`config.mk`:
```
export PLATFORM = ihp-sg13g2
export DESIGN_NAME = spi_slv
export DESIGN_NICKNAME = d
export VERILOG_FILES = /design/src/rtl/spi_slv.sv
export SDC_FILE = /design/constraint.sdc
export NUM_CORES = 1
export LEC_CHECK = 0
export BUFFER_PORTS_ARGS = -buffer_cell sg13g2_buf_2
export CAP_MARGIN = 10
export CORE_ASPECT_RATIO = 0.6
export CORE_UTILIZATION = 40
export CTS_BUF_LIST = sg13g2_buf_16
export DETAILED_ROUTE_END_ITERATION = 10
export GPL_ROUTABILITY_DRIVEN = 0
export SETUP_SLACK_MARGIN = 0.15
export SYNTH_ARGS = -nofsm -noshare
export SYNTH_HDL_FRONTEND = slang
export SYNTH_SLANG_ARGS = --single-unit
export TNS_END_PERCENT = 5
```
`constraint.sdc`:
```
create_clock -name clk -period 1.35 [get_ports clk]
set_clock_uncertainty 0.15 [all_clocks]
set_input_delay 0.27 -clock clk [delete_from_list [all_inputs] [get_ports clk]]
set_output_delay 0.27 -clock clk [all_outputs]
set_load 0.05 [all_outputs]
```
`src/rtl/spi_slv.sv`:
```
// SPI mode-0 target running on the system clock: oversamples SCLK/MOSI/SS_N,
// shifts a preloaded word out on MISO and delivers each received frame in parallel.
`timescale 1ns/1ps

module spi_slv #(
    parameter int SPI_MAXLEN  = 16,
    parameter int SYNC_STAGES = 2
) (
    input  logic                          clk,
    input  logic                          sreset,
    input  logic                          tx_valid,
    output logic                          tx_ready,
    input  logic [SPI_MAXLEN-1:0]         tx_data,
    output logic                          rx_valid,
    output logic [SPI_MAXLEN-1:0]         rx_data,
    output logic [$clog2(SPI_MAXLEN):0]   rx_nbits,
    output logic                          rx_overrun,
    output logic                          busy,
    input  logic                          SCLK,
    input  logic                          MOSI,
    input  logic                          SS_N,
    output logic                          MISO,
    output logic                          MISO_OE
);

    localparam int CNTW = $clog2(SPI_MAXLEN) + 1;
    localparam int SETW = $clog2(SYNC_STAGES + 1);

    typedef enum logic [1:0] {
        ST_RESYNC,
        ST_IDLE,
        ST_ACTIVE
    } state_t;

    state_t                  r_state;
    state_t                  w_state_next;

    logic [SYNC_STAGES-1:0]  r_sclk_sync;
    logic [SYNC_STAGES-1:0]  r_mosi_sync;
    logic [SYNC_STAGES-1:0]  r_ss_sync;
    logic                    r_sclk_d;
    logic                    r_ss_d;
    logic [SETW-1:0]         r_settle;

    logic [SPI_MAXLEN-1:0]   r_tx_shift;
    logic [SPI_MAXLEN-1:0]   r_rx_shift;
    logic [CNTW-1:0]         r_bit_cnt;
    logic                    r_ovf;
    logic                    r_pend_valid;
    logic [SPI_MAXLEN-1:0]   r_pend_data;
    logic                    r_miso;
    logic                    r_rx_valid;
    logic [SPI_MAXLEN-1:0]   r_rx_data;
    logic [CNTW-1:0]         r_rx_nbits;
    logic                    r_rx_overrun;

    logic                    w_sclk;
    logic                    w_mosi;
    logic                    w_ss;
    logic                    w_sclk_rise;
    logic                    w_sclk_fall;
    logic                    w_ss_rise;
    logic                    w_ss_fall;
    logic                    w_settled;
    logic                    w_hs;
    logic                    w_start;
    logic                    w_end;
    logic [SPI_MAXLEN-1:0]   w_load_word;
    logic [SPI_MAXLEN-1:0]   w_rx_mask;

    // Input synchronizers; the extra registered copy of the last stage gives edge detection.
    always_ff @(posedge clk) begin
        if (sreset) begin
            r_sclk_sync <= '0;
            r_mosi_sync <= '0;
            r_ss_sync   <= '1;
            r_sclk_d    <= 1'b0;
            r_ss_d      <= 1'b1;
        end else begin
            // NOTE: non-blocking assignments let each stage take the previous stage's old value.
            r_sclk_sync <= {r_sclk_sync[SYNC_STAGES-2:0], SCLK};
            r_mosi_sync <= {r_mosi_sync[SYNC_STAGES-2:0], MOSI};
            r_ss_sync   <= {r_ss_sync[SYNC_STAGES-2:0], SS_N};
            r_sclk_d    <= r_sclk_sync[SYNC_STAGES-1];
            r_ss_d      <= r_ss_sync[SYNC_STAGES-1];
        end
    end

    assign w_sclk      = r_sclk_sync[SYNC_STAGES-1];
    assign w_mosi      = r_mosi_sync[SYNC_STAGES-1];
    assign w_ss        = r_ss_sync[SYNC_STAGES-1];
    assign w_sclk_rise =  w_sclk & ~r_sclk_d;
    assign w_sclk_fall = ~w_sclk &  r_sclk_d;
    assign w_ss_rise   =  w_ss   & ~r_ss_d;
    assign w_ss_fall   = ~w_ss   &  r_ss_d;

    // The chains reset to idle levels, so RESYNC must wait until they have
    // flushed before trusting SS_N; otherwise a select held low across reset
    // would look like a fresh frame.
    assign w_settled = (r_settle == SETW'(SYNC_STAGES));

    always_ff @(posedge clk) begin
        if (sreset) begin
            r_settle <= '0;
        end else if (!w_settled) begin
            r_settle <= r_settle + SETW'(1);
        end
    end

    always_ff @(posedge clk) begin
        if (sreset) begin
            r_state <= ST_RESYNC;
        end else begin
            r_state <= w_state_next;
        end
    end

    always_comb begin
        // NOTE: defaults first so every path assigns every output and no latch is inferred.
        w_state_next = r_state;
        w_start      = 1'b0;
        w_end        = 1'b0;
        case (r_state)
            ST_RESYNC: begin
                if (w_settled && w_ss) begin
                    w_state_next = ST_IDLE;
                end
            end
            ST_IDLE: begin
                if (w_ss_fall) begin
                    w_state_next = ST_ACTIVE;
                    w_start      = 1'b1;
                end
            end
            ST_ACTIVE: begin
                if (w_ss_rise) begin
                    w_state_next = ST_IDLE;
                    w_end        = 1'b1;
                end
            end
            default: begin
                w_state_next = ST_RESYNC;
            end
        endcase
    end

    assign tx_ready = ~r_pend_valid;
    assign w_hs     = tx_valid & ~r_pend_valid;

    // A handshake coinciding with frame start bypasses the pending register.
    assign w_load_word = r_pend_valid ? r_pend_data :
                         w_hs         ? tx_data     : '0;

    always_comb begin
        w_rx_mask = '0;
        for (int i = 0; i < SPI_MAXLEN; i++) begin
            w_rx_mask[i] = (CNTW'(i) < r_bit_cnt);
        end
    end

    always_ff @(posedge clk) begin
        if (sreset) begin
            r_tx_shift   <= '0;
            r_rx_shift   <= '0;
            r_bit_cnt    <= '0;
            r_ovf        <= 1'b0;
            r_pend_valid <= 1'b0;
            r_pend_data  <= '0;
            r_miso       <= 1'b0;
            r_rx_valid   <= 1'b0;
            r_rx_data    <= '0;
            r_rx_nbits   <= '0;
            r_rx_overrun <= 1'b0;
        end else begin
            r_rx_valid <= 1'b0;
            if (w_start) begin
                r_tx_shift   <= w_load_word;
                r_miso       <= w_load_word[SPI_MAXLEN-1];
                r_bit_cnt    <= '0;
                r_ovf        <= 1'b0;
                r_pend_valid <= 1'b0;
            end else begin
                if (w_hs) begin
                    r_pend_valid <= 1'b1;
                    r_pend_data  <= tx_data;
                end
                // SS_N rise wins over any SCLK edge seen in the same cycle.
                if (w_end) begin
                    r_miso <= 1'b0;
                    if (r_bit_cnt != '0) begin
                        r_rx_valid   <= 1'b1;
                        r_rx_data    <= r_rx_shift & w_rx_mask;
                        r_rx_nbits   <= r_bit_cnt;
                        r_rx_overrun <= r_ovf;
                    end
                end else if (r_state == ST_ACTIVE) begin
                    if (w_sclk_rise) begin
                        if (r_bit_cnt == CNTW'(SPI_MAXLEN)) begin
                            r_ovf <= 1'b1;
                        end else begin
                            r_rx_shift <= {r_rx_shift[SPI_MAXLEN-2:0], w_mosi};
                            r_bit_cnt  <= r_bit_cnt + CNTW'(1);
                        end
                    end else if (w_sclk_fall) begin
                        r_tx_shift <= {r_tx_shift[SPI_MAXLEN-2:0], 1'b0};
                        r_miso     <= r_tx_shift[SPI_MAXLEN-2];
                    end
                end
            end
        end
    end

    assign busy       = (r_state == ST_ACTIVE);
    assign MISO_OE    = busy;
    assign MISO       = r_miso;
    assign rx_valid   = r_rx_valid;
    assign rx_data    = r_rx_data;
    assign rx_nbits   = r_rx_nbits;
    assign rx_overrun = r_rx_overrun;

endmodule

```
Yosys cells after proc, flatten, opt, wreduce, memory -nomap -nowiden
Index checks and enable logic that the tools add are counted.
{"block": "word_totals", "reg_bits": 90, "latchBits": 0, "ram_bits": 0, "romBits": 0, "input_bits": 22, "out_inout_bits": 27, "memories": 0}
{"block": "op_classes", "addsub": 2, "multipliers": 0, "div_mod_pow": 0, "order_cmp": 16, "n_eq_ne": 10, "n_shift": 0, "n_mux": 21, "bitwise_logic": 14, "reduce_logical": 17}
{"operator": "$mux W15", "n": 5}
{"operator": "$lt A4 B5 Y1 const A", "n": 8}
{"operator": "$mux W16", "n": 2}
{"operator": "$lt A3 B5 Y1 const A", "n": 4}
{"operator": "$and A16 B16 Y16", "n": 1}
{"operator": "$reduce_and A4 Y1", "n": 3}
{"operator": "$lt A1 B5 Y1 const A", "n": 2}
{"operator": "$lt A2 B5 Y1 const A", "n": 2}
{"operator": "$mux W1", "n": 10}
{"operator": "$reduce_and A3 Y1", "n": 3}
{"operator": "$not A1 Y1", "n": 8}
{"operator": "$mux W2", "n": 3}
{"operator": "$ne A2 B2 Y1 const B", "n": 3}
{"operator": "$pmux W2 S3", "n": 1}
{"operator": "$reduce_bool A3 Y1", "n": 2}
{"operator": "$add A5 B1 Y5 const B", "n": 1}
{"operator": "$and A1 B1 Y1", "n": 5}
{"operator": "$eq A5 B5 Y1 const B", "n": 1}
{"operator": "$reduce_and A5 Y1", "n": 1}
{"operator": "$reduce_bool A5 Y1", "n": 1}
{"operator": "$eq A2 B2 Y1 const B", "n": 2}
{"operator": "$ne A2 B1 Y1 const B", "n": 2}
{"operator": "$reduce_bool A2 Y1", "n": 2}
{"operator": "$ne A3 B1 Y1 const B", "n": 1}
{"operator": "7 further kinds", "n": 7}

Depth between registers and ports, before layout
Gate-level depths: netlist (run 1).
{"block": "depth", "ltp_word": 7, "depth_mapped": 7}

Worst setup path before layout (run 1)
No wires, ideal clock.
{"block": "synth_timing", "kind": "register -> register", "start": "reg r_state[0]", "end": "reg r_tx_shift[13]", "setup_ps": 140, "arrival_time_ps": 986, "setup_slack_ps": 75, "path_stages_with_launch": 8, "path_buffers": 2, "cell_sequence": "dfrbpq_1 > nand2b_2 > inv_2 > and4_1 > buf_2 > buf_8 > nor3_1 > nor4_1"}
{"block": "synth_between", "elab_chain_len": 4, "word_cells_on_any_way": 10, "classes_between": "4 x eq/ne; 3 x mux; 3 x reduce/logical"}
{"item": "from (decl)", "line": "35", "text": "state_t r_state;"}
{"item": "from (signal assigned)", "line": "114", "text": "r_state <= w_state_next;"}
{"item": "$eq A2 B2 Y1 (*)"}
{"item": "net MISO_OE", "line": "23", "text": "output logic MISO_OE"}
{"item": "$mux W1", "line": "123", "text": "case (r_state)"}
{"item": "$ne A2 B2 Y1 (no source line)"}
{"item": "$reduce_and A4 Y1 (no source line) (*)"}
{"item": "to (signal assigned)", "line": "177", "text": "r_tx_shift <= w_load_word;"}
{"item": "to (signal assigned)", "line": "205", "text": "r_tx_shift <= {r_tx_shift[SPI_MAXLEN-2:0], 1'b0};"}
{"item": "to (decl)", "line": "45", "text": "logic [SPI_MAXLEN-1:0] r_tx_shift;"}
Mark *: on every way through the listed nets, which the timed path passes. The rest lies on a longest branch.
A chain may end at the register's enable or synchronous reset.

Worst setup path after layout (run 1)
{"block": "layout_timing", "start": "reg r_state[0]", "end": "reg r_tx_shift[9]"}
{"block": "layout_between", "elab_chain_len": 4, "word_cells_on_any_way": 10, "classes_between": "4 x eq/ne; 3 x mux; 3 x reduce/logical"}
{"item": "$eq A2 B1 Y1 / $eq A2 B2 Y1 (equally long branches)", "line": "123, 196"}
{"item": "$mux W1", "line": "123"}
{"item": "$ne A2 B2 Y1 (no source line) (tied with other cells)"}
{"item": "$reduce_and A4 Y1 (no source line)"}
Several ways; a longest one is shown, not always the timed one.

==> results of run 1 <==
placed cells by master (no fill, tap or decap), types with 6 or more instances in the layout:
cell	netlist	final
sg13g2_a22oi_1	11	11
sg13g2_o21ai_1	34	34
sg13g2_buf_8	5	6
sg13g2_nand2b_1	8	6
sg13g2_buf_2	10	63
sg13g2_nand2_1	67	66
sg13g2_tiehi	1	90
sg13g2_nor2b_1	37	34
sg13g2_dfrbpq_1	90	88
sg13g2_nor3_1	10	8
sg13g2_nor4_1	9	6
sg13g2_a21oi_1	49	49
sg13g2_mux2_1	22	22
sg13g2_nand3_1	15	15
sg13g2_nor2_1	14	13
sg13g2_inv_1	9	15
sg13g2_buf_1	22	50
sg13g2_buf_4	1	6
sg13g2_nand4_1	11	11
sg13g2_buf_16	0	17
kinds of logic (layout without fill, tap and decap cells):
group | count (synthesis) | after routing | share of synthesized area
muxes | 22 | 22 | 0.0498
other | 1 | 90 | 0.000906
buffers and inverters | 48 | 158 | 0.0548
DFF | 90 | 90 | 0.550
AOI/OAI and AO/OA | 104 | 104 | 0.126
and+or+nand+nor | 193 | 193 | 0.213
xor gates and xnor gates | 3 | 3 | 0.00544
what timing repair did:
action,in CTS,in global routing
setup endpoints to repair,68,77
gates resized for setup,17,23
setup buffers,9,8
pin swaps,4,7
cell type report:
| cell class | count | area, sq um | share of cell area |
|---|---|---|---|
| sequential | 90 | 4410 | 0.427 |
| multi-input combinational | 322 | 3240 | 0.313 |
| timing repair buffer | 125 | 1160 | 0.113 |
| clock buffer | 17 | 771 | 0.0747 |
| tie | 90 | 653 | 0.0632 |
| inverter | 10 | 59.9 | 0.00580 |
| clock inverter | 6 | 32.7 | 0.00316 |
critical path, stage by stage, from the launching register on:
cell             delay [ps]
sg13g2_dfrbpq_2         180
sg13g2_nand2b_2         160
sg13g2_inv_4             70
sg13g2_and4_2           210
sg13g2_buf_8            100
sg13g2_nor3_2            40
sg13g2_nor4_2           150
stage by stage:
step	std cells	area (sq um)	power [W]	hold WS (ps)	setup WS, ps
floorplan	550	8670	0.00388	96.4	137
global placement	620	9190	0.00395	97.8	94.6
global route	660	10300	0.00681	38.4	70.2
CTS	652	10100	0.00664	45.3	128
detailed placement	620	9190	0.00396	102	27.3
finish	660	10300	0.00661	54.1	136
report_power, final:
part           total [W]  internal, W  switching [W]
clock            0.00266      0.00183       0.000835
sequential       0.00370      0.00368      0.0000231
combinational   0.000249    0.0000946       0.000154
total            0.00661      0.00560        0.00101
flip-flops by register name, indices dropped and copies added (netlist names):
register      cells
rx_valid          1
rx_nbits          5
r_ovf             1
r_pend_valid      1
r_sclk_d          1
rx_overrun        1
r_pend_data      16
r_ss_d            1
r_state           2
r_bit_cnt         5
rx_data          16
r_tx_shift       15
r_mosi_sync       2
r_rx_shift       16
r_sclk_sync       2
r_settle          2
r_ss_sync         2
MISO              1
how the worst max path moves through the flow:
stage                    start         endpoint  slack [ps]  depth (start not counted)
floorplan             tx_valid  r_pend_data[10]         140                          6
global placement    r_state[0]    r_tx_shift[4]          90                          6
detailed placement  r_state[0]   r_tx_shift[13]          30                          6
CTS                 r_state[0]   r_rx_shift[13]         130                          5
global route        r_state[0]    r_tx_shift[9]          70                          6
finish              r_state[0]    r_tx_shift[9]         140                          6
metal layers:
metal   up-vias  track usage  wire, um  part of all wire
Metal1     1967            -         -                 -
Metal2     1626        0.164      7880              0.52
Metal3       59        0.107      6840              0.46
Metal4        0            0       308             0.020
Metal5        -            0         0                 0
==> results.rst, run 1 <==
.. list-table::
   :header-rows: 1

   * - Metric
     - Value
   * - Type of element capturing the critical path
     - flip-flop
   * - Period minus WS final
     - 1210 ps
   * - Origin of the worst min-delay path
     - MOSI
   * - Reg2Reg Capture Point
     - r_tx_shift[9]
   * - Diodes inserted
     - 0
   * - Number of design rule violations left after detail routing
     - 0
   * - Mapped Avg Cell Area
     - 17.4 sq um
   * - Via count
     - 3652
   * - Failing checks
     - fanout limit
   * - Power per unit of standard cell area
     - roughly 640 mW/mm^2
   * - Largest net degree at the start of global routing
     - 17
   * - Reg-to-reg startpoint
     - r_state[0]
   * - Number of warnings reported in the yosys synthesis log
     - 1
   * - Top_reg_cell synth
     - sg13g2_dfrbpq_1
   * - Number of distinct library cell variants in the gate-level netlist after synthesis
     - 34
   * - Clock slew seen by the registers of the worst setup and hold paths
     - 20 ps
   * - Antenna violations before repair
     - 0
   * - Area leader, netlist
     - sg13g2_dfrbpq_1
   * - Worst-case reg-to-reg path depth
     - 6
   * - Synth area leaders
     - sg13g2_dfrbpq_1 (55%), sg13g2_nand2_1 (6.1%), sg13g2_a21oi_1 (5.5%)
   * - Level count of the clock H-tree
     - 4
   * - Fraction of post-synthesis cell area in the top cell type by area
     - 0.550
   * - Area of the mapped netlist
     - about 0.0080 sq mm
   * - Post-detailed-route via-to-cell ratio
     - roughly 5.5
   * - FF-to-FF setup slack
     - 140 ps
   * - # IOs
     - roughly 50
   * - Drt first-iter violations
     - 202
   * - Transition time at the pin with the least slew margin
     - 263 ps
   * - Worst hold endpoint
     - r_mosi_sync[0]
   * - Num rows
     - 28
   * - Wire length per cell after detailed routing
     - 22.8 um
   * - Critical Setup Path Class
     - reg2reg
   * - Worst hold path cell count
     - 2
   * - Kind of launch point of the worst setup path
     - flip-flop
   * - Number of instances in the synthesized netlist
     - between 400 and 500
   * - Via count of the first global-routing pass
     - 3886
   * - Overall die area
     - 0.0315 sq mm
   * - Highest Clock Rate
     - 0.824 GHz
   * - Max Root-Sink Buffers
     - 2
   * - Post-detail-place hpwl
     - 11.5 mm
   * - Worst-skew pair later-pin latency
     - 220 ps
   * - Area Growth Syn to Fin
     - 28.9%
   * - Flop and latch count out of synthesis
     - 90
   * - Core outline area
     - 0.0193 sq mm
   * - TritonCTS clock tree
     - done
   * - Hold bufs inserted after CTS
     - 0
   * - Global-route usage over all layers
     - 0.0661
   * - Number of max-cap violations
     - 0
   * - Tap cell instance count
     - 0
   * - X dimension of the die
     - approximately 220 um
   * - Number of nets at the end of the flow
     - slightly below 700
   * - Crit Path Max Fanout
     - 7
   * - Total count of hold-check failures in the final report
     - 0
   * - Slew margin rel.
     - 0.895
   * - Setup TNS
     - 0 ps
   * - Required time of the worst setup path
     - 1270 ps
   * - Pre-antenna DRT Iters
     - 4
   * - Cell at the root of the clock tree
     - sg13g2_buf_16
   * - Share of the yosys chip area belonging to registers
     - 0.550
   * - Fraction of final layout cells with drive strength greater than 1
     - 0.177
   * - Number of clock sinks seen by CTS
     - 90
   * - Die Ht
     - about 140 um
   * - Synth cell count leaders
     - sg13g2_dfrbpq_1 (90), sg13g2_nand2_1 (67), sg13g2_a21oi_1 (49)
   * - Fill cell count
     - 1084
   * - Leakage component of the power
     - 621 nW
   * - Final-report setup violation count
     - 0
   * - Routed wire length
     - roughly 15 mm
   * - Pins over their fanout limit
     - 1
   * - RSZ-0062 raised after global routing
     - yes
   * - Port Buffer Count
     - 48
   * - Min-Delay Path Class
     - in2reg
   * - Most common cell in the synthesized netlist
     - sg13g2_dfrbpq_1
   * - Number of clock buffers inserted by TritonCTS
     - 17
   * - Post-route antenna net violation count
     - 0
   * - Data arrival time at the worst-slack endpoint
     - 1130 ps
   * - Initial Util
     - 0.415
   * - Overflow after GRT
     - 0
   * - First-pass GRT wire length
     - 24.4 mm
   * - VDD IR-drop max
     - 0.00858 V
   * - Period utilisation layout
     - 0.899
   * - Result of the run
     - complete, but fails checks
   * - Final Max Tran Viols
     - 0
   * - Final Util
     - 0.535
Note: power is estimated with default switching activity, not from simulation.
==> run 2: changes to the inputs <==
--- a/config.mk
+++ b/config.mk
@@ -5,6 +5,7 @@
 export SDC_FILE = /design/constraint.sdc
 export NUM_CORES = 1
 export LEC_CHECK = 0
+export ABC_AREA = 1
 export BUFFER_PORTS_ARGS = -buffer_cell sg13g2_buf_2
 export CAP_MARGIN = 10
 export CORE_ASPECT_RATIO = 0.6
==> results.rst, run 2 <==
.. list-table::
   :header-rows: 1

   * - Metric
     - Value
   * - Setup TNS
     - 0 ps (unchanged)
   * - Die Ht
     - 146 um (+1.0%)
   * - # IOs
     - 49 (unchanged)
   * - Number of design rule violations left after detail routing
     - 0 (unchanged)
   * - Mapped Avg Cell Area
     - 15.2 sq um (-12%)
   * - Post-detailed-route via-to-cell ratio
     - 5.16 (-6.7%)
   * - Power per unit of standard cell area
     - 635 mW/mm^2 (-0.80%)
   * - Result of the run
     - complete, but fails checks
   * - Share of the yosys chip area belonging to registers
     - 0.536 (-0.0142)
   * - Type of element capturing the critical path
     - flip-flop
   * - Area Growth Syn to Fin
     - 26.0%
   * - Tap cell instance count
     - 0 (unchanged)
   * - Port Buffer Count
     - 48 (unchanged)
   * - Placed instance area
     - 0.00945 sq mm (+2.8%)
   * - Combinational cell fraction of total power
     - 0.035 (-0.003)
   * - Number of instances in the synthesized netlist
     - 540 (+17%)
   * - Failing checks
     - fanout limit
   * - Antenna violations before repair
     - 0 (unchanged)
   * - Share of total power consumed by net switching
     - 0.152 (-0.00131)
   * - Sequential share of power
     - 0.562 (+0.002)
   * - Hold bufs inserted after CTS
     - 0 (unchanged)
   * - Level count of the clock H-tree
     - 4 (unchanged)
   * - Critical path cell sequence
     - inv_2, nor2_2, nor2b_2, nand2_2, nor2_2, buf_8, nand2b_1, nand2_1
   * - Slew margin rel.
     - 0.915 (+0.0198)
   * - Wire length per cell after detailed routing
     - 21.5 um (-5.8%)
   * - Total count of hold-check failures in the final report
     - 0 (unchanged)
   * - Clock Power Share
     - 0.403 (about the same)
   * - Number of warnings reported in the yosys synthesis log
     - 1 (unchanged)
   * - Leakage component of the power
     - 675 nW (+8.7%)
   * - Metal4 Wirelength
     - 186 um (-40%)
   * - Post-route antenna net violation count
     - 0 (unchanged)
   * - Number of clock sinks seen by CTS
     - 90 (unchanged)
   * - Worst hold path cell count
     - 2 (unchanged)
   * - Num rows
     - 29 (+3.6%)
   * - Critical Path Slowest Stage Cell
     - sg13g2_nor2b_2
   * - Top_reg_cell synth
     - sg13g2_dfrbpq_1
   * - Net load switching power
     - 0.000999 W (-1.3%)
   * - Number of cells in the finished layout apart from fillers
     - 730 (+11%)
   * - Via count of the first global-routing pass
     - 4023 (+3.5%)
   * - Max Root-Sink Buffers
     - 2 (unchanged)
   * - Highest Clock Rate
     - 0.783 GHz (-5.0%)
   * - Worst-case reg-to-reg path depth
     - 8 (+2)
   * - Data arrival time at the worst-slack endpoint
     - 1220 ps (+90 ps)
   * - Largest incremental delay on the critical path
     - 190 ps (-20 ps)
   * - Leading cell type in the layout, fill and taps excluded
     - sg13g2_nand2_1
   * - Layout Cell Area excl Fill
     - 0.0104 sq mm (+0.32%)
   * - Flop and latch count out of synthesis
     - 90 (unchanged)
   * - Design internal power
     - 0.00558 W (-0.33%)
   * - RSZ-0062 raised after global routing
     - yes
   * - Most numerous cell on the critical path
     - sg13g2_nor2_2
   * - VDD IR-drop max
     - 0.00618 V (-28%)
   * - Initial Util
     - 0.406 (-0.00904)
   * - First-pass GRT wire length
     - 24.9 mm (+2.1%)
   * - Pre-antenna DRT Iters
     - 6 (+2)
   * - Synth cell count leaders
     - sg13g2_nand2_1 (128), sg13g2_dfrbpq_1 (90), sg13g2_a21oi_1 (63)
   * - Number of distinct library cell variants in the gate-level netlist after synthesis
     - 25 (-26%)
   * - Area leader, netlist
     - sg13g2_dfrbpq_1
   * - Most common cell in the synthesized netlist
     - sg13g2_nand2_1
   * - Metal3 layer wire length in the routed design
     - 8.03 mm (+17%)
   * - Area of the mapped netlist
     - 0.00822 sq mm (+2.6%)
   * - Fraction of final layout cells with drive strength greater than 1
     - 0.177 (-0.000560)
   * - Drt first-iter violations
     - 149 (-26%)
   * - Commonest cells after routing, fill and taps aside
     - sg13g2_nand2_1 (127), sg13g2_tiehi (90), sg13g2_dfrbpq_1 (89), sg13g2_a21oi_1 (63), sg13g2_buf_2 (58)
   * - TritonCTS clock tree
     - done
   * - Worst-skew pair later-pin latency
     - 210 ps (about the same)
   * - Period utilisation layout
     - 0.946 (+0.0472)
   * - Pins over their fanout limit
     - 1 (unchanged)
   * - Post-detail-place hpwl
     - 12.4 mm (+7.7%)
   * - Kind of launch point of the worst setup path
     - flip-flop
   * - X dimension of the die
     - 220 um (+1.1%)
   * - Fraction of post-synthesis cell area in the top cell type by area
     - 0.536 (-0.0142)
   * - Diodes inserted
     - 0 (unchanged)
   * - Routed length on Metal2
     - 7.40 mm (-6.1%)
   * - Clock slew seen by the registers of the worst setup and hold paths
     - 30 ps (about the same)
   * - Period minus WS final
     - 1280 ps (+63.7 ps)
   * - Global-route usage over all layers
     - 0.0675 (+0.00135)
   * - Overflow after GRT
     - 0 (unchanged)
   * - Number of clock buffers inserted by TritonCTS
     - 17 (unchanged)
   * - Routed wire length
     - 15.7 mm (+4.2%)
   * - Min-Delay Path Class
     - in2reg
   * - Critical Setup Path Class
     - reg2reg
   * - Hold slack
     - 53.9 ps (-0.231 ps)
   * - Required time of the worst setup path
     - 1290 ps (+20 ps)
   * - Final-report setup violation count
     - 0 (unchanged)
   * - Number of nets at the end of the flow
     - 748 (+10%)
   * - Number of max-cap violations
     - 0 (unchanged)
   * - Largest net degree at the start of global routing
     - 17 (unchanged)
   * - Transition time at the pin with the least slew margin
     - 213 ps (-49.5 ps)
   * - Placed cell count
     - 702 (+13%)
   * - Core outline area
     - 0.0203 sq mm (+4.9%)
   * - Final Max Tran Viols
     - 0 (unchanged)
   * - Cell at the root of the clock tree
     - sg13g2_buf_16
   * - Total Power
     - 0.00658 W (-0.48%)
   * - Synth area leaders
     - sg13g2_dfrbpq_1 (54%), sg13g2_nand2_1 (11%), sg13g2_a21oi_1 (6.9%)
   * - Via count
     - 3768 (+3.2%)
   * - Overall die area
     - 0.0322 sq mm (+2.1%)
   * - Crit Path Max Fanout
     - 5 (-2)
[run 2: final cells by class]
type	count	area (sq um)
clock buffers	17	771
clock inverters	6	32.7
fillers	1181	9900
inverters	44	287
multi-input cells	373	3160
flip-flops and latches	90	4410
tie cells	90	653
repair buffers	110	1050
[run 2: per-layer routing]
metal | GRT usage | up-vias | share of wire
Metal1 | - | 2072 | -
Metal2 | 0.143 | 1645 | 0.47
Metal3 | 0.127 | 45 | 0.51
Metal4 | 0.000549 | 6 | 0.012
Metal5 | 0 | - | 0.0027
[run 2: cells by family after synthesis]
group / count (synthesis) / share of synthesized area
buffers and inverters: 76 / 0.0807
and+or+nand+nor: 272 / 0.270
other: 1 / 0.000882
AOI/OAI and AO/OA: 100 / 0.111
xor gates and xnor gates: 1 / 0.00176
DFF: 90 / 0.536
[run 2: final timing paths]
check                      start        endpoint  slack (ps)
setup reg to reg      r_state[1]     rx_data[11]          70
hold reg to reg   r_mosi_sync[0]  r_mosi_sync[1]         110
hold / removal              MOSI  r_mosi_sync[0]          50
setup / recovery      r_state[1]     rx_data[11]          70
[run 2: power groups by stage]
stage          clock [W]  combinational [W]  sequential [W]
2_1_floorplan          0           0.000147         0.00372
3_3_place_gp           0           0.000219         0.00372
3_5_place_dp           0           0.000224         0.00372
4_1_cts          0.00269           0.000226         0.00370
5_1_grt          0.00280           0.000262         0.00370
6_report         0.00265           0.000231         0.00370
[run 2: metrics by stage]
step | setup WS [ps] | utilization
after floorplan | 17.6 | -
after global placement | 33.3 | 0.467
after detailed placement | 6.17 | 0.467
after CTS | 48.6 | 0.508
after global routing | 7.25 | 0.512
final | 72.3 | 0.512
[run 2: what timing repair did]
item | in CTS | in global routing
setup endpoints to repair | 48 | 76
gates resized for setup | 4 | 10
cloned | 0 | 0
pin swaps | 1 | 5
setup buffers | 2 | 3
[run 2: critical path: cells and delay by family (launching register included)]
| family | cells | cell delay (ps) |
|---|---|---|
| buffers and inverters | 2 | 150 |
| DFF | 1 | 180 |
| and+or+nand+nor | 6 | 690 |
==> run 3: changes to the inputs <==
--- a/config.mk
+++ b/config.mk
@@ -11,8 +11,10 @@
 export CORE_ASPECT_RATIO = 0.6
 export CORE_UTILIZATION = 40
 export CTS_BUF_LIST = sg13g2_buf_16
+export CTS_CLUSTER_DIAMETER = 120
 export DETAILED_ROUTE_END_ITERATION = 10
 export GPL_ROUTABILITY_DRIVEN = 0
+export PLACE_DENSITY = 0.57
 export SETUP_SLACK_MARGIN = 0.15
 export SYNTH_ARGS = -nofsm -noshare
 export SYNTH_HDL_FRONTEND = slang
==> results.rst, run 3 (synthesis results as in run 2) <==
.. list-table::
   :header-rows: 1

   * - Metric
     - Value
   * - Crit Path Max Fanout
     - 8 (+3)
   * - Tap cell instance count
     - 0 (unchanged)
   * - Fraction of final layout cells with drive strength greater than 1
     - 0.201 (+0.0246)
   * - Worst-skew pair later-pin latency
     - 220 ps (about the same)
   * - Most numerous cell on the critical path
     - sg13g2_nor2_2
   * - Leading cell type in the layout, fill and taps excluded
     - sg13g2_nand2_1
   * - Pins over their fanout limit
     - 1 (unchanged)
   * - Post-route antenna net violation count
     - 0 (unchanged)
   * - Number of clock buffers inserted by TritonCTS
     - 17 (unchanged)
   * - Die Ht
     - 146 um (unchanged)
   * - Min-Delay Path Class
     - in2reg
   * - # IOs
     - 49 (unchanged)
   * - Diodes inserted
     - 0 (unchanged)
   * - X dimension of the die
     - 220 um (unchanged)
   * - Worst Setup Slack, final
     - 99.3 ps (+27.0 ps)
   * - Number of nets at the end of the flow
     - 763 (+2.0%)
   * - Critical Path Slowest Stage Cell
     - sg13g2_dfrbpq_1
   * - Via count of the first global-routing pass
     - 4077 (+1.3%)
   * - VDD IR-drop max
     - 0.0105 V (+71%)
   * - Highest Clock Rate
     - 0.800 GHz (+2.2%)
   * - Initial Util
     - 0.406 (unchanged)
   * - Final Max Tran Viols
     - 0 (unchanged)
   * - Layout Cell Area excl Fill
     - 0.0106 sq mm (+2.1%)
   * - Overall die area
     - 0.0322 sq mm (unchanged)
   * - Drt first-iter violations
     - 153 (+2.7%)
   * - Transition time at the pin with the least slew margin
     - 186 ps (-26.9 ps)
   * - Hold bufs inserted after CTS
     - 0 (unchanged)
   * - Pre-antenna DRT Iters
     - 4 (-2)
   * - Clock slew seen by the registers of the worst setup and hold paths
     - 30 ps (about the same)
   * - Slew margin rel.
     - 0.926 (+0.0107)
   * - Area Growth Syn to Fin
     - 28.7%
   * - TritonCTS clock tree
     - done
   * - Cell at the root of the clock tree
     - sg13g2_buf_16
   * - Critical Setup Path Class
     - reg2reg
   * - Fill cell count
     - 1210 (+2.5%)
   * - Final-report setup violation count
     - 0 (unchanged)
   * - Period utilisation layout
     - 0.926 (-0.0200)
   * - Level count of the clock H-tree
     - 4 (unchanged)
   * - Power per unit of standard cell area
     - 624 mW/mm^2 (-1.7%)
   * - Type of element capturing the critical path
     - flip-flop
   * - Kind of launch point of the worst setup path
     - flip-flop
   * - Largest net degree at the start of global routing
     - 17 (unchanged)
   * - Number of clock sinks seen by CTS
     - 90 (unchanged)
   * - Antenna violations before repair
     - 0 (unchanged)
   * - Required time of the worst setup path
     - 1290 ps (about the same)
   * - Wire length per cell after detailed routing
     - 21.8 um (+1.7%)
   * - Total count of hold-check failures in the final report
     - 0 (unchanged)
   * - RSZ-0062 raised after global routing
     - yes
   * - Global-route usage over all layers
     - 0.0696 (+0.00209)
   * - Critical path cell sequence
     - inv_2, nor2_2, buf_1, nand3_1, nor2_2, buf_8, buf_16, nand2_2, a21oi_1
   * - Number of max-cap violations
     - 0 (unchanged)
   * - Hold slack
     - 64.2 ps (+10.3 ps)
   * - Max Root-Sink Buffers
     - 2 (unchanged)
   * - Via count
     - 3803 (+0.93%)
   * - Number of design rule violations left after detail routing
     - 0 (unchanged)
   * - Setup WS pre-CTS
     - -14.3 ps (-20.5 ps)
   * - Result of the run
     - complete, but fails checks
   * - Placed cell count
     - 708 (+0.85%)
   * - Placed instance area
     - 0.00947 sq mm (+0.15%)
   * - Port Buffer Count
     - 48 (unchanged)
   * - Overflow after GRT
     - 0 (unchanged)
   * - Largest incremental delay on the critical path
     - 170 ps (-20 ps)
   * - Post-detail-place hpwl
     - 12.7 mm (+2.7%)
   * - Number of cells in the finished layout apart from fillers
     - 745 (+2.1%)
   * - First-pass GRT wire length
     - 25.3 mm (+1.9%)
   * - Commonest cells after routing, fill and taps aside
     - sg13g2_nand2_1 (120), sg13g2_tiehi (90), sg13g2_dfrbpq_1 (86), sg13g2_buf_2 (63), sg13g2_a21oi_1 (62)
   * - Failing checks
     - fanout limit
   * - Period minus WS final
     - 1250 ps (-27.0 ps)
   * - Post-detailed-route via-to-cell ratio
     - 5.10 (-1.1%)
   * - Leakage component of the power
     - 654 nW (-3.0%)
   * - Data arrival time at the worst-slack endpoint
     - 1190 ps (-30 ps)
   * - Core outline area
     - 0.0203 sq mm (unchanged)
   * - Num rows
     - 29 (unchanged)
   * - Routed wire length
     - 16.3 mm (+3.8%)
## run 3: timing repair
item	4_1_cts	5_1_grt
pin swaps	9	10
gates resized for setup	22	26
setup buffers	8	6
cloned	0	0
endpoints found under the setup margin	61	79
## run 3: final timing paths
check,slack (ps),startpoint,cells after the start,endpoint
setup / recovery,100,r_state[1],9,r_rx_shift[13]
hold / removal,60,SCLK,2,r_sclk_sync[0]
setup reg to reg,100,r_state[1],9,r_rx_shift[13]
hold reg to reg,110,r_sclk_sync[0],1,r_sclk_sync[1]
## run 3: cell type report
class	count	area, sq um	share of cell area
tie cells	90	653	0.0617
clock inverters	6	32.7	0.00309
repair buffers	125	1220	0.115
clock buffers	17	771	0.0729
multi-input cells	373	3210	0.303
inverters	44	285	0.0269
flip-flops and latches	90	4420	0.417
## run 3: critical path: cells and delay by family (launching register included)
family	cells	cell delay [ps]
buffers and inverters	4	330
AOI/OAI and AO/OA	1	70
DFF	1	170
and+or+nand+nor	4	390
## run 3: power by group
group          switching [W]  internal [W]  total [W]
registers          0.0000174       0.00368    0.00370
logic               0.000156     0.0000798   0.000235
clock network       0.000850       0.00183    0.00268
## run 3: metrics by stage
stage	power, W	setup TNS (ps)	util
2_1_floorplan	0.00386	0	-
3_3_place_gp	0.00394	0	0.467
3_5_place_dp	0.00395	-15.5	0.467
4_1_cts	0.00664	0	0.514
5_1_grt	0.00679	0	0.522
6_report	0.00661	0	0.522
## run 3: layer usage
layer | global-route usage | up-vias | wire, um
Metal4 | 0.000137 | 0 | 249
Metal3 | 0.139 | 35 | 8900
Metal5 | 0 | - | 0
Metal1 | - | 2094 | -
Metal2 | 0.138 | 1674 | 7110
